`config.mk`:
```
export PLATFORM = ihp-sg13g2
export DESIGN_NAME = cdie_clk_req_ctrl
export DESIGN_NICKNAME = d
export VERILOG_FILES = /design/src/rtl/cdie_clk_req_ctrl.sv
export SDC_FILE = /design/constraint.sdc
export NUM_CORES = 1
export LEC_CHECK = 0
export BUFFER_PORTS_ARGS = -buffer_cell sg13g2_buf_1
export CAP_MARGIN = 20
export CORE_UTILIZATION = 25
export DETAILED_ROUTE_END_ITERATION = 7
export SYNTH_ARGS = -nofsm -noshare
export SYNTH_HDL_FRONTEND = slang
export SYNTH_SLANG_ARGS = --single-unit
```
`constraint.sdc`:
```
create_clock -name local_half_bridge_clk -period 0.96 [get_ports local_half_bridge_clk]
set_input_delay 0.192 -clock local_half_bridge_clk [delete_from_list [all_inputs] [get_ports local_half_bridge_clk]]
set_output_delay 0.192 -clock local_half_bridge_clk [all_outputs]
set_load 0.1 [all_outputs]
```
`src/rtl/cdie_clk_req_ctrl.sv`:
```
// cdie_clk_req_ctrl
//   Per-channel clock request/acknowledge handshake controller. Each channel
//   raises clk_req on consumer demand (ch_want). It reports ch_ready once the
//   synchronised ack arrives. It releases the request when demand goes away
//   and waits for the ack to drop before returning to idle. A missing ack edge
//   within TIMEOUT cycles sets a sticky per-channel error flag. The error flag
//   never blocks the channel.
//
//   state | meaning
//   ------+-----------------------------------------------------------
//   IDLE  | no request, clock not granted
//   REQ   | clk_req high, waiting for the synchronised ack to rise
//   ON    | clock granted, clk_req and ch_ready high
//   REL   | clk_req low, waiting for the synchronised ack to fall
//
// Ports
//   local_half_bridge_clk         block clock, rising edge
//   local_half_bridge_rst_b_async async active-low reset
//   ch_want[NUM_CH]               consumer request per channel (synchronous)
//   clk_ack[NUM_CH]               clock source ack per channel (asynchronous)
//   err_clr[NUM_CH]               single-cycle clear of ch_err
//   clk_req[NUM_CH]               registered request to the clock source
//   ch_ready[NUM_CH]              registered clock-granted indication
//   ch_err[NUM_CH]                sticky timeout / ack-loss flag
//   all_ready                     registered AND of ch_ready
//   local_half_bridge_rst_b_sync  reset, async assert / sync deassert

module cdie_clk_req_ctrl #(
    parameter int NUM_CH      = 3,
    parameter int SYNC_STAGES = 2,
    parameter int TIMEOUT     = 200,
    parameter int TIMEOUT_W   = 8
) (
    input  logic              local_half_bridge_clk,
    input  logic              local_half_bridge_rst_b_async,
    input  logic [NUM_CH-1:0] ch_want,
    input  logic [NUM_CH-1:0] clk_ack,
    input  logic [NUM_CH-1:0] err_clr,
    output logic [NUM_CH-1:0] clk_req,
    output logic [NUM_CH-1:0] ch_ready,
    output logic [NUM_CH-1:0] ch_err,
    output logic              all_ready,
    output logic              local_half_bridge_rst_b_sync
);

    typedef enum logic [1:0] {
        ST_IDLE = 2'd0,
        ST_REQ  = 2'd1,
        ST_ON   = 2'd2,
        ST_REL  = 2'd3
    } state_e;

    localparam logic [TIMEOUT_W-1:0] TO_LAST = TIMEOUT_W'(TIMEOUT - 1);
    localparam logic [TIMEOUT_W-1:0] TO_SAT  = TIMEOUT_W'(TIMEOUT);

    // Reset synchroniser: ones shift in after release, output is the last stage.
    logic [SYNC_STAGES-1:0] rst_sync_q;

    always_ff @(posedge local_half_bridge_clk or negedge local_half_bridge_rst_b_async) begin
        if (!local_half_bridge_rst_b_async) begin
            rst_sync_q <= '0;
        end else begin
            rst_sync_q <= {rst_sync_q[SYNC_STAGES-2:0], 1'b1};
        end
    end

    assign local_half_bridge_rst_b_sync = rst_sync_q[SYNC_STAGES-1];

    // Ack synchronisers, one chain per channel bit.
    logic [NUM_CH-1:0] ack_sync_q [SYNC_STAGES];
    logic [NUM_CH-1:0] ack_s;

    always_ff @(posedge local_half_bridge_clk or negedge local_half_bridge_rst_b_async) begin
        if (!local_half_bridge_rst_b_async) begin
            for (int i = 0; i < SYNC_STAGES; i++) begin
                ack_sync_q[i] <= '0;
            end
        end else begin
            ack_sync_q[0] <= clk_ack;
            for (int i = 1; i < SYNC_STAGES; i++) begin
                ack_sync_q[i] <= ack_sync_q[i-1];
            end
        end
    end

    assign ack_s = ack_sync_q[SYNC_STAGES-1];

    for (genvar g = 0; g < NUM_CH; g++) begin : g_ch
        state_e                state_q;
        state_e                state_d;
        logic [TIMEOUT_W-1:0]  cnt_q;
        logic [TIMEOUT_W-1:0]  cnt_d;
        logic                  req_q;
        logic                  rdy_q;
        logic                  err_q;
        logic                  err_set;
        logic                  timeout;

        assign timeout = (cnt_q == TO_LAST);

        always_comb begin
            state_d = state_q;
            err_set = 1'b0;
            case (state_q)
                ST_IDLE: begin
                    if (ch_want[g]) begin
                        state_d = ST_REQ;
                    end
                end
                ST_REQ: begin
                    // A late ack still wins over withdrawal or timeout.
                    if (ack_s[g]) begin
                        state_d = ST_ON;
                    end else if (!ch_want[g] || timeout) begin
                        state_d = ST_REL;
                        err_set = timeout;
                    end
                end
                ST_ON: begin
                    // Ack lost while the clock is in use is an error.
                    if (!ack_s[g]) begin
                        state_d = ST_REL;
                        err_set = 1'b1;
                    end else if (!ch_want[g]) begin
                        state_d = ST_REL;
                    end
                end
                ST_REL: begin
                    if (!ack_s[g]) begin
                        state_d = ST_IDLE;
                    end else if (timeout) begin
                        err_set = 1'b1;
                    end
                end
                default: begin
                    state_d = ST_IDLE;
                end
            endcase
        end

        // Counter restarts on any state change and saturates so the
        // timeout compare can fire only once per REQ/REL visit.
        always_comb begin
            cnt_d = cnt_q;
            if (state_d != state_q) begin
                cnt_d = '0;
            end else if ((state_q == ST_REQ || state_q == ST_REL) && cnt_q != TO_SAT) begin
                cnt_d = cnt_q + TIMEOUT_W'(1);
            end
        end

        always_ff @(posedge local_half_bridge_clk or negedge local_half_bridge_rst_b_async) begin
            if (!local_half_bridge_rst_b_async) begin
                state_q <= ST_IDLE;
                cnt_q   <= '0;
                req_q   <= 1'b0;
                rdy_q   <= 1'b0;
                err_q   <= 1'b0;
            end else begin
                state_q <= state_d;
                cnt_q   <= cnt_d;
                req_q   <= (state_d == ST_REQ) || (state_d == ST_ON);
                rdy_q   <= (state_d == ST_ON);
                err_q   <= err_set | (err_q & ~err_clr[g]);
            end
        end

        assign clk_req[g]  = req_q;
        assign ch_ready[g] = rdy_q;
        assign ch_err[g]   = err_q;
    end

    logic all_ready_q;

    always_ff @(posedge local_half_bridge_clk or negedge local_half_bridge_rst_b_async) begin
        if (!local_half_bridge_rst_b_async) begin
            all_ready_q <= 1'b0;
        end else begin
            all_ready_q <= &ch_ready;
        end
    end

    assign all_ready = all_ready_q;

endmodule

```
==> out/qor.txt, run 1 <==
RSZ-0062 raised after global routing - true
critical path startpoint - g_ch[1].cnt_q[3]$_DFFE_PN0P_
vias per cell - 5.78
Buf/Inv on CP - 1
crit end category - flop
H-tree Lvls - 3
Syn Nets - 265
Finished Layout Cells - 336
Placer Congestion - 0.480
fmax - 1.02 GHz
Mapped Avg Cell Area - 16.8 um^2
failing checks - setup timing
worst hold stages - 1
setup_tns - -0.241 ns
slowest stage cell, crit path - or4_1
CTS Hold Bufs - 0
largest net degree at the start of global routing - 9
Final Hold Fails - 0
max-fanout violation count - 0
CTS Sinks - 48
leading cell type in the layout, fill and taps excluded - buf_1
CP Depth - 5
drt initial violations - 88
WL/cell - 21.0 um
total track usage - 3.52%
Slew headroom - 90.5%
DP HPWL - 5.25 mm
Seq/Total Area, Yosys - 55.0%
CTS tree - built
final setup margin - -0.0182 ns
fin area - 0.00510 mm^2
final wirelength - 7.06 mm
static leakage - 745 nW
final global-route overflow total - 0
Power Density - 1200 mW/mm^2
Tap Count - 0
crit path cell chain - nand2b_1 -> or4_1 -> a221oi_1 -> buf_4 -> nor2_1
starting density of the core - 25.6%
final setup fails - 23
Num CTS Buffers - 9
layout cell share with drive strength beyond 1 - 18.2%
vias in the first global route - 1883
commonest non-fill, non-tap cells in the layout - 67 x buf_1, 38 x dfrbpq_1, 22 x nand2b_1, 20 x o21ai_1, 19 x nand2_1
worst reg2reg path depth - 5
Placed Instances - 318
crit-path max FO - 8
Vias - 1943
cell family with most CP delay - simple AND/OR/NAND/NOR gates
crit path kind - reg -> reg
max-slew violation count - 0
total of warnings raised by yosys - 1
Pre-antenna DRT Iters - 4
mapped cell area - 0.00428 mm^2
I/O Pins - 22
Mapped Cells - 254
core area - 0.0167 mm^2
Startpoint Class - flop
Skew-Pair Late Insertion Delay - 0.24 ns
origin of the critical flop-to-flop path - g_ch[1].cnt_q[3]$_DFFE_PN0P_
initial antenna violation count - 0
Clk pin slew, worst setup/hold paths - 0.05 ns
fin crit share - 102%
outcome - complete, but fails checks
die area - 0.0275 mm^2
CTS Buffer Depth - 2
Worst VDD drop - 19.3 mV
input/output buffers - 21
Hold Path Origin - clk_ack[0]
diode count - 0
Max-Cap Viols - 0
DP Area - 0.00480 mm^2
Tot Pwr - 6.13 mW
Slew @ Worst Pin - 0.238 ns
first-pass GRT wire length - 11.3 mm
skew final - 0.00534 ns
Area Growth Syn to Fin - 19.3%
post-layout minimum cycle time - 0.978 ns
DR DRC count - 0
Crit path arrival time - 1.10 ns
worst min-delay path category - in -> reg
Routed Antenna Nets - 0
die width - 166 um
cell row count - 34
Largest stage delay, worst path - 0.22 ns
Final nets - 349
Yosys reg bits - 48
Yosys cell types - 25
CTS Root Buffer Type - buf_4
die height - 166 um
WP data required - 1.08 ns
[cell families after synthesis]
kind of cell,Yosys count,synth area share [%]
flip-flops,48,55.0
other,1,0.170
AND/OR/NAND/NOR,126,26.0
AO/OA/AOI/OAI,33,7.76
buffers and inverters,25,3.99
XOR/XNOR,21,7.13
[power breakdown]
| group | total (mW) | switching (mW) | internal, mW |
|---|---|---|---|
| Combinational | 1.94 | 1.26 | 0.678 |
| Sequential | 3.43 | 0.189 | 3.24 |
| Clock | 0.765 | 0.420 | 0.344 |
[routing by layer]
metal	global-route usage, %	vias up	routed length (um)
Metal1	-	1048	-
Metal4	0	0	186
Metal2	9.05	845	3880
Metal5	0	-	0
Metal3	5.45	50	2990
[what timing repair did]
action | in CTS | in global routing
setup buffers | 4 | 5
resized for setup | 6 | 27
endpoints found under the setup margin | 15 | 29
pin swaps | 1 | 17
[final timing paths]
check	end	slack [ns]
worst min register to register	ack_s[0]$_DFF_PN0_	0.20
worst max register to register	g_ch[1].cnt_q[7]$_DFFE_PN0P_	-0.02
max in group asynchronous	g_ch[2].cnt_q[5]$_DFFE_PN0P_	0.49
min in group asynchronous	g_ch[1].cnt_q[6]$_DFFE_PN0P_	0.24
worst min-delay path	ack_sync_q[3]$_DFF_PN0_	0.04
worst max-delay path	g_ch[1].cnt_q[7]$_DFFE_PN0P_	-0.02
[layout make-up]
type	instances	area [um^2]
flip-flops and latches	48	2370
fillers	1127	11600
repair buffers	89	722
clock buffers	9	131
tie cells	1	7.26
multi-input cells	180	1830
inverters	9	49.0
[metrics by stage]
stage          setup slack [ns]  util, %  hold slack, ns
6_report                -0.0182     30.5          0.0354
5_1_grt                 -0.0956     30.5         0.00644
4_1_cts                -0.00947     29.7          0.0233
3_5_place_dp            -0.0630     28.7           0.186
3_3_place_gp             0.0103     28.7           0.186
2_1_floorplan            0.0218        -           0.184
[sequential cells by signal (all words and copies together), names as in the netlist]
name	flops
g_ch.cnt_q	24
g_ch.state_q	6
ack_s	3
ack_sync_q	3
g_ch.err_q	3
g_ch.rdy_q	3
g_ch.req_q	3
rst_sync_q	2
all_ready	1
[synth_stat cells]
master,number,area [um^2]
nand2b_1,22,200
a21o_1,4,50.8
nor2_1,29,210
a21oi_1,5,45.4
buf_1,13,94.3
or2_1,5,45.4
nor2b_1,9,81.6
and4_1,3,43.5
a221oi_1,3,43.5
xnor2_1,3,43.5
or4_1,3,43.5
tiehi,1,7.26
nor3_1,3,27.2
xor2_1,18,261
a22oi_1,1,10.8
nand3_1,12,109
and3_1,3,38.1
nand4_1,3,32.7
nand2_1,23,167
inv_1,9,49.0
dfrbpq_1,48,2350
buf_2,3,27.2
o21ai_1,20,181
nor4_1,7,76.2
and2_1,4,36.3
No activity file was read; power rests on OpenSTA's default activity.
==> run 2, diff against run 1 <==
--- a/config.mk
+++ b/config.mk
@@ -9,6 +9,9 @@
 export CAP_MARGIN = 20
 export CORE_UTILIZATION = 25
 export DETAILED_ROUTE_END_ITERATION = 7
+export GPL_TIMING_DRIVEN = 0
+export MAX_ROUTING_LAYER = Metal4
+export SKIP_CTS_REPAIR_TIMING = 1
 export SYNTH_ARGS = -nofsm -noshare
 export SYNTH_HDL_FRONTEND = slang
 export SYNTH_SLANG_ARGS = --single-unit
==> run 2 against run 1 <==
Effect of this change:
- the flow still finishes with violations (setup timing)
- worst setup slack got worse by 0.074 ns
- count of clock-buffer cells in the layout unchanged
- critical path depth stayed put
- die area unchanged
- non-clock buffer count shrank 22
- total power increased by 1.2%
- final cell count fell by 6.5%
- register-to-register slack got worse by 0.07 ns
- sequential power hardly changed
- via count shrank 5.3%
- final area shrank 2.4%
- sequential share of layout area rose by 1.4 points
- critical path type unchanged
- largest cell class unchanged
- largest power group unchanged
==> out/qor.txt, run 2 (same netlist as run 1, synthesis figures left out) <==
worst hold stages - 1 (unchanged)
Tap Count - 0 (unchanged)
Placed Instances - 287 (was 318)
Final nets - 327 (was 349)
crit-path max FO - 8 (unchanged)
cell row count - 34 (unchanged)
Int Power - 4.31 mW (was 4.26 mW)
fin area - 0.00498 mm^2 (was 0.00510 mm^2)
static leakage - 751 nW (was 745 nW)
slowest stage cell, crit path - dfrbpq_1 (was or4_1)
total track usage - 4.64% (was 3.52%)
DP HPWL - 4.84 mm (was 5.25 mm)
Hold Path End - ack_sync_q[4]$_DFF_PN0_ (was ack_sync_q[3]$_DFF_PN0_)
final setup margin - -0.0926 ns (was -0.0182 ns)
largest net degree at the start of global routing - 9 (unchanged)
Multi-input gate area - 0.00187 mm^2 (was 0.00183 mm^2)
Hold WS - 0.0382 ns (was 0.0354 ns)
post-layout minimum cycle time - 1.05 ns (was 0.978 ns)
vias in the first global route - 1803 (was 1883)
H-tree Lvls - 3 (unchanged)
Reg2Reg Setup Slack - -0.09 ns (was -0.02 ns)
cell family with most CP delay - simple AND/OR/NAND/NOR gates (unchanged)
worst min-delay path category - in -> reg (unchanged)
skew final - 0.00668 ns (was 0.00534 ns)
Biggest register - g_ch.cnt_q (unchanged)
fin crit share - 110% (was 102%)
Sw Pwr - 1.90 mW (was 1.87 mW)
final setup fails - 26 (was 23)
I/O Pins - 22 (unchanged)
Slew headroom - 89.4% (was 90.5%)
layout cell share with drive strength beyond 1 - 22.0% (was 18.2%)
first-pass GRT wire length - 10.6 mm (was 11.3 mm)
core area - 0.0167 mm^2 (unchanged)
origin of the critical flop-to-flop path - g_ch[2].cnt_q[2]$_DFFE_PN0P_ (was g_ch[1].cnt_q[3]$_DFFE_PN0P_)
Area Growth Syn to Fin - 16.5% (was 19.3%)
Placer Congestion - 0.590 (was 0.480)
Comb pwr share - 32.3% (was 31.7%)
Crit path arrival time - 1.18 ns (was 1.10 ns)
setup_tns - -1.48 ns (was -0.241 ns)
max-slew violation count - 0 (unchanged)
max reg flops - 24 (unchanged)
worst reg2reg path depth - 5 (unchanged)
Skew-Pair Late Insertion Delay - 0.23 ns (was 0.24 ns)
CTS Buffer Depth - 2 (unchanged)
Buf/Inv on CP - 1 (unchanged)
die height - 166 um (unchanged)
crit path kind - reg -> reg (unchanged)
Worst VDD drop - 14.1 mV (was 19.3 mV)
leading cell type in the layout, fill and taps excluded - buf_1 (unchanged)
final global-route overflow total - 0 (unchanged)
Hold Path Origin - clk_ack[1] (was clk_ack[0])
RSZ-0062 raised after global routing - true (unchanged)
clock share of power - 12.2% (was 12.5%)
final core utilization - 29.8% (was 30.5%)
registers with the most flip-flops - g_ch.cnt_q x24, g_ch.state_q x6 (unchanged)
vias per cell - 5.86 (was 5.78)
Sequential cell area - 0.00238 mm^2 (was 0.00237 mm^2)
Startpoint Class - flop (unchanged)
DP Area - 0.00452 mm^2 (was 0.00480 mm^2)
WL/cell - 22.0 um (was 21.0 um)
Final Hold Fails - 0 (unchanged)
failing checks - setup timing (unchanged)
diode count - 0 (unchanged)
CTS tree - built (unchanged)
r2r endpoint - g_ch[2].cnt_q[0]$_DFFE_PN0P_ (was g_ch[1].cnt_q[7]$_DFFE_PN0P_)
initial antenna violation count - 0 (unchanged)
CP Depth - 5 (unchanged)
input/output buffers - 21 (unchanged)
Fill cells - 1132 (was 1127)
outcome - complete, but fails checks (unchanged)
Power Density - 1250 mW/mm^2 (was 1200 mW/mm^2)
CTS Sinks - 48 (unchanged)
Routed Antenna Nets - 0 (unchanged)
Seq pwr share - 55.5% (was 55.9%)
WP data required - 1.09 ns (was 1.08 ns)
Num CTS Buffers - 9 (unchanged)
Clk pin slew, worst setup/hold paths - 0.05 ns (about the same)
fmax - 0.950 GHz (was 1.02 GHz)
DR DRC count - 0 (unchanged)
Vias - 1840 (was 1943)
die area - 0.0275 mm^2 (unchanged)
Finished Layout Cells - 314 (was 336)
Slew @ Worst Pin - 0.265 ns (was 0.238 ns)
crit path cell chain - nand2_1 -> or4_1 -> a221oi_1 -> buf_4 -> nor2b_1 (was nand2b_1 -> or4_1 -> a221oi_1 -> buf_4 -> nor2_1)
CTS Root Buffer Type - buf_4 (unchanged)
Sw Ratio - 30.6% (was 30.5%)
crit end category - flop (unchanged)
Max-Cap Viols - 0 (unchanged)
Largest stage delay, worst path - 0.22 ns (about the same)
commonest non-fill, non-tap cells in the layout - 51 x buf_1, 30 x dfrbpq_1, 21 x nand2_1, 20 x o21ai_1, 20 x nand2b_1 (was 67 x buf_1, 38 x dfrbpq_1, 22 x nand2b_1, 20 x o21ai_1, 19 x nand2_1)
die width - 166 um (unchanged)
final wirelength - 6.91 mm (was 7.06 mm)
starting density of the core - 25.6% (unchanged)
max-fanout violation count - 0 (unchanged)
Pre-antenna DRT Iters - 4 (unchanged)
drt initial violations - 100 (was 88)
==> run 2: changes by cell type in the layout (fill, tap and decap cells not counted), sizes merged <==
| cell | previous run | this run |
|---|---|---|
| buf | 98 | 76 |
==> run 2: through the flow <==
stage	setup slack [ns]	power, mW
after CTS	-0.103	5.99
after global placement	-0.617	5.15
after floorplan	0.0218	4.84
after detailed placement	-0.0898	5.24
final	-0.0926	6.21
after global routing	-0.151	6.54
==> run 2: per-layer routing <==
metal	wire, um	up-vias	track usage, %
Metal5	0	-	-
Metal4	130	0	0
Metal3	3000	23	5.41
Metal2	3780	815	8.26
Metal1	-	1002	-
==> run 2: how the worst max path moves through the flow <==
stage / start / endpoint / slack, ns
finish: g_ch[2].cnt_q[2]$_DFFE_PN0P_ / g_ch[2].cnt_q[0]$_DFFE_PN0P_ / -0.09
detailed placement: g_ch[0].cnt_q[5]$_DFFE_PN0P_ / g_ch[0].cnt_q[6]$_DFFE_PN0P_ / -0.09
global placement: local_half_bridge_rst_b_async / g_ch[1].err_q$_DFF_PN0_ / -0.62
CTS: g_ch[0].cnt_q[5]$_DFFE_PN0P_ / g_ch[0].cnt_q[7]$_DFFE_PN0P_ / -0.10
global route: g_ch[2].cnt_q[3]$_DFFE_PN0P_ / g_ch[2].cnt_q[5]$_DFFE_PN0P_ / -0.15
floorplan: g_ch[2].cnt_q[4]$_DFFE_PN0P_ / g_ch[2].cnt_q[1]$_DFFE_PN0P_ / 0.02
==> run 2: area by class of cell <==
type / count / area share (%)
timing repair buffer: 51 / 8.12
multi-input combinational: 180 / 37.5
buffer: 16 / 2.77
sequential: 48 / 47.9
inverter: 9 / 0.984
tie: 1 / 0.146
clock buffer: 9 / 2.62
==> run 2: worst reg2reg max path, stage by stage, from the launching register on <==
cell and delay [ns]:
dfrbpq_1 0.22, nand2_1 0.10, or4_1 0.22, a221oi_1 0.18, buf_4 0.18, nor2b_1 0.05
==> run 2: power groups by stage <==
stage | Sequential, mW | Combinational, mW | Clock [mW]
finish | 3.44 | 2.01 | 0.756
global route | 3.49 | 2.19 | 0.862
CTS | 3.43 | 1.78 | 0.786
detailed placement | 3.46 | 1.77 | 0
global placement | 3.46 | 1.69 | 0
floorplan | 3.41 | 1.42 | 0
==> run 3, diff against run 2 <==
--- a/config.mk
+++ b/config.mk
@@ -5,11 +5,10 @@
 export SDC_FILE = /design/constraint.sdc
 export NUM_CORES = 1
 export LEC_CHECK = 0
-export BUFFER_PORTS_ARGS = -buffer_cell sg13g2_buf_1
 export CAP_MARGIN = 20
 export CORE_UTILIZATION = 25
 export DETAILED_ROUTE_END_ITERATION = 7
-export GPL_TIMING_DRIVEN = 0
+export DONT_BUFFER_PORTS = 1
 export MAX_ROUTING_LAYER = Metal4
 export SKIP_CTS_REPAIR_TIMING = 1
 export SYNTH_ARGS = -nofsm -noshare
==> run 3 against run 2 <==
Effect of this change:
- the run still ends with setup timing unresolved
- count of clock-buffer cells in the layout stayed put
- sequential share of layout area increased by 0.68 points
- critical path depth is the same
==> out/qor.txt, run 3 (same netlist as run 1, synthesis figures left out) <==
outcome - complete, but fails checks (unchanged)
failing checks - setup timing (unchanged)
WP data required - 1.08 ns (was 1.09 ns)
final setup margin - -0.0304 ns (was -0.0926 ns)
die height - 166 um (unchanged)
Slew headroom - 90.2% (was 89.4%)
diode count - 0 (unchanged)
Placed Instances - 297 (was 287)
H-tree Lvls - 3 (unchanged)
Vias - 1748 (was 1840)
max reg flops - 24 (unchanged)
Power Density - 1240 mW/mm^2 (was 1250 mW/mm^2)
final global-route overflow total - 0 (unchanged)
CTS Buffer Depth - 2 (unchanged)
fin crit share - 103% (was 110%)
Metal4 WL - 96 um (was 130 um)
skew final - 0.00475 ns (was 0.00668 ns)
setup_tns - -0.175 ns (was -1.48 ns)
total track usage - 4.63% (was 4.64%)
Finished Layout Cells - 311 (was 314)
Metal3 routed WL - 2.82 mm (was 3.00 mm)
Max-Cap Viols - 0 (unchanged)
Final Hold Fails - 0 (unchanged)
Hold WS - 0.0578 ns (was 0.0382 ns)
Startpoint Class - flop (unchanged)
Tot Pwr - 6.03 mW (was 6.21 mW)
Multi-input gate area - 0.00178 mm^2 (was 0.00187 mm^2)
Num CTS Buffers - 9 (unchanged)
final wirelength - 6.41 mm (was 6.91 mm)
DP HPWL - 4.71 mm (was 4.84 mm)
Crit path arrival time - 1.11 ns (was 1.18 ns)
CTS Sinks - 48 (unchanged)
drt initial violations - 44 (was 100)
Biggest register - g_ch.cnt_q (unchanged)
core area - 0.0167 mm^2 (unchanged)
vias per cell - 5.62 (was 5.86)
worst min-delay path category - in -> async (was in -> reg)
DP Worst Slack - -0.0184 ns (was -0.0898 ns)
CTS tree - built (unchanged)
Tap Count - 0 (unchanged)
static leakage - 758 nW (was 751 nW)
largest net degree at the start of global routing - 49 (was 9)
layout cell share with drive strength beyond 1 - 13.8% (was 22.0%)
RSZ-0062 raised after global routing - true (unchanged)
Area Growth Syn to Fin - 14.0% (was 16.5%)
input/output buffers - 0 (was 21)
wire length on Metal2 - 3.50 mm (was 3.78 mm)
first-pass GRT wire length - 10.6 mm (about the same)
final setup fails - 15 (was 26)
DP Area - 0.00461 mm^2 (was 0.00452 mm^2)
Clk pin slew, worst setup/hold paths - 0.05 ns (about the same)
Slew @ Worst Pin - 0.245 ns (was 0.265 ns)
die width - 166 um (unchanged)
crit end category - flop (unchanged)
Sequential cell area - 0.00237 mm^2 (was 0.00238 mm^2)
CTS Root Buffer Type - buf_4 (unchanged)
die area - 0.0275 mm^2 (unchanged)
Skew-Pair Late Insertion Delay - 0.23 ns (about the same)
Placer Congestion - 0.583 (was 0.590)
I/O Pins - 22 (unchanged)
registers with the most flip-flops - g_ch.cnt_q x24, g_ch.state_q x6 (unchanged)
fin area - 0.00487 mm^2 (was 0.00498 mm^2)
WL/cell - 20.6 um (was 22.0 um)
commonest non-fill, non-tap cells in the layout - 45 x buf_1, 40 x dfrbpq_1, 22 x nand2b_1, 21 x nand2_1, 21 x nor2_1 (was 51 x buf_1, 30 x dfrbpq_1, 21 x nand2_1, 20 x o21ai_1, 20 x nand2b_1)
cell row count - 34 (unchanged)
initial antenna violation count - 0 (unchanged)
Worst VDD drop - 10.5 mV (was 14.1 mV)
fmax - 1.01 GHz (was 0.950 GHz)
crit-path max FO - 8 (unchanged)
Fill cells - 1119 (was 1132)
Final nets - 324 (was 327)
max-slew violation count - 0 (unchanged)
final core utilization - 29.2% (was 29.8%)
vias in the first global route - 1828 (was 1803)
post-layout minimum cycle time - 0.990 ns (was 1.05 ns)
Pre-antenna DRT Iters - 4 (unchanged)
max-fanout violation count - 0 (unchanged)
Routed Antenna Nets - 0 (unchanged)
starting density of the core - 25.6% (unchanged)
crit path kind - reg -> reg (unchanged)
leading cell type in the layout, fill and taps excluded - buf_1 (unchanged)
DR DRC count - 0 (unchanged)
[run 3: final cells by class]
class | count | area share [%]
flip-flops and latches | 48 | 48.5
multi-input cells | 180 | 36.6
repair buffers | 64 | 11.0
clock buffers | 9 | 2.68
inverters | 9 | 1.01
tie cells | 1 | 0.149
[run 3: critical path, cell delays in order, from the launching register on]
cell and delay (ns):
dfrbpq_1 0.18, or2_1 0.12, or4_1 0.22, a221oi_1 0.15, buf_4 0.17, nor2_1 0.05
[run 3: report_power, final]
group | internal [mW] | switching [mW] | total (mW)
logic | 0.642 | 1.22 | 1.86
registers | 3.23 | 0.174 | 3.40
clock network | 0.345 | 0.420 | 0.765
[run 3: layer usage]
metal	GRT usage (%)	part of all wire, %
Metal5	-	0
Metal3	5.70	44
Metal2	7.85	55
Metal4	0	1.5
[run 3: final timing paths]
path	endpoint	start	slack [ns]	cells past startpoint
setup / recovery	g_ch[2].cnt_q[4]$_DFFE_PN0P_	g_ch[2].cnt_q[4]$_DFFE_PN0P_	-0.03	5
hold / removal	g_ch[0].cnt_q[4]$_DFFE_PN0P_	local_half_bridge_rst_b_async	0.06	0
setup reg to reg	g_ch[2].cnt_q[4]$_DFFE_PN0P_	g_ch[2].cnt_q[4]$_DFFE_PN0P_	-0.03	5
hold reg to reg	ack_s[2]$_DFF_PN0_	ack_sync_q[5]$_DFF_PN0_	0.20	0
max in group asynchronous	ack_s[1]$_DFF_PN0_	local_half_bridge_rst_b_async	0.87	0
min in group local_half_bridge_clk	g_ch[2].rdy_q$_DFF_PN0_	ch_want[2]	0.09	2
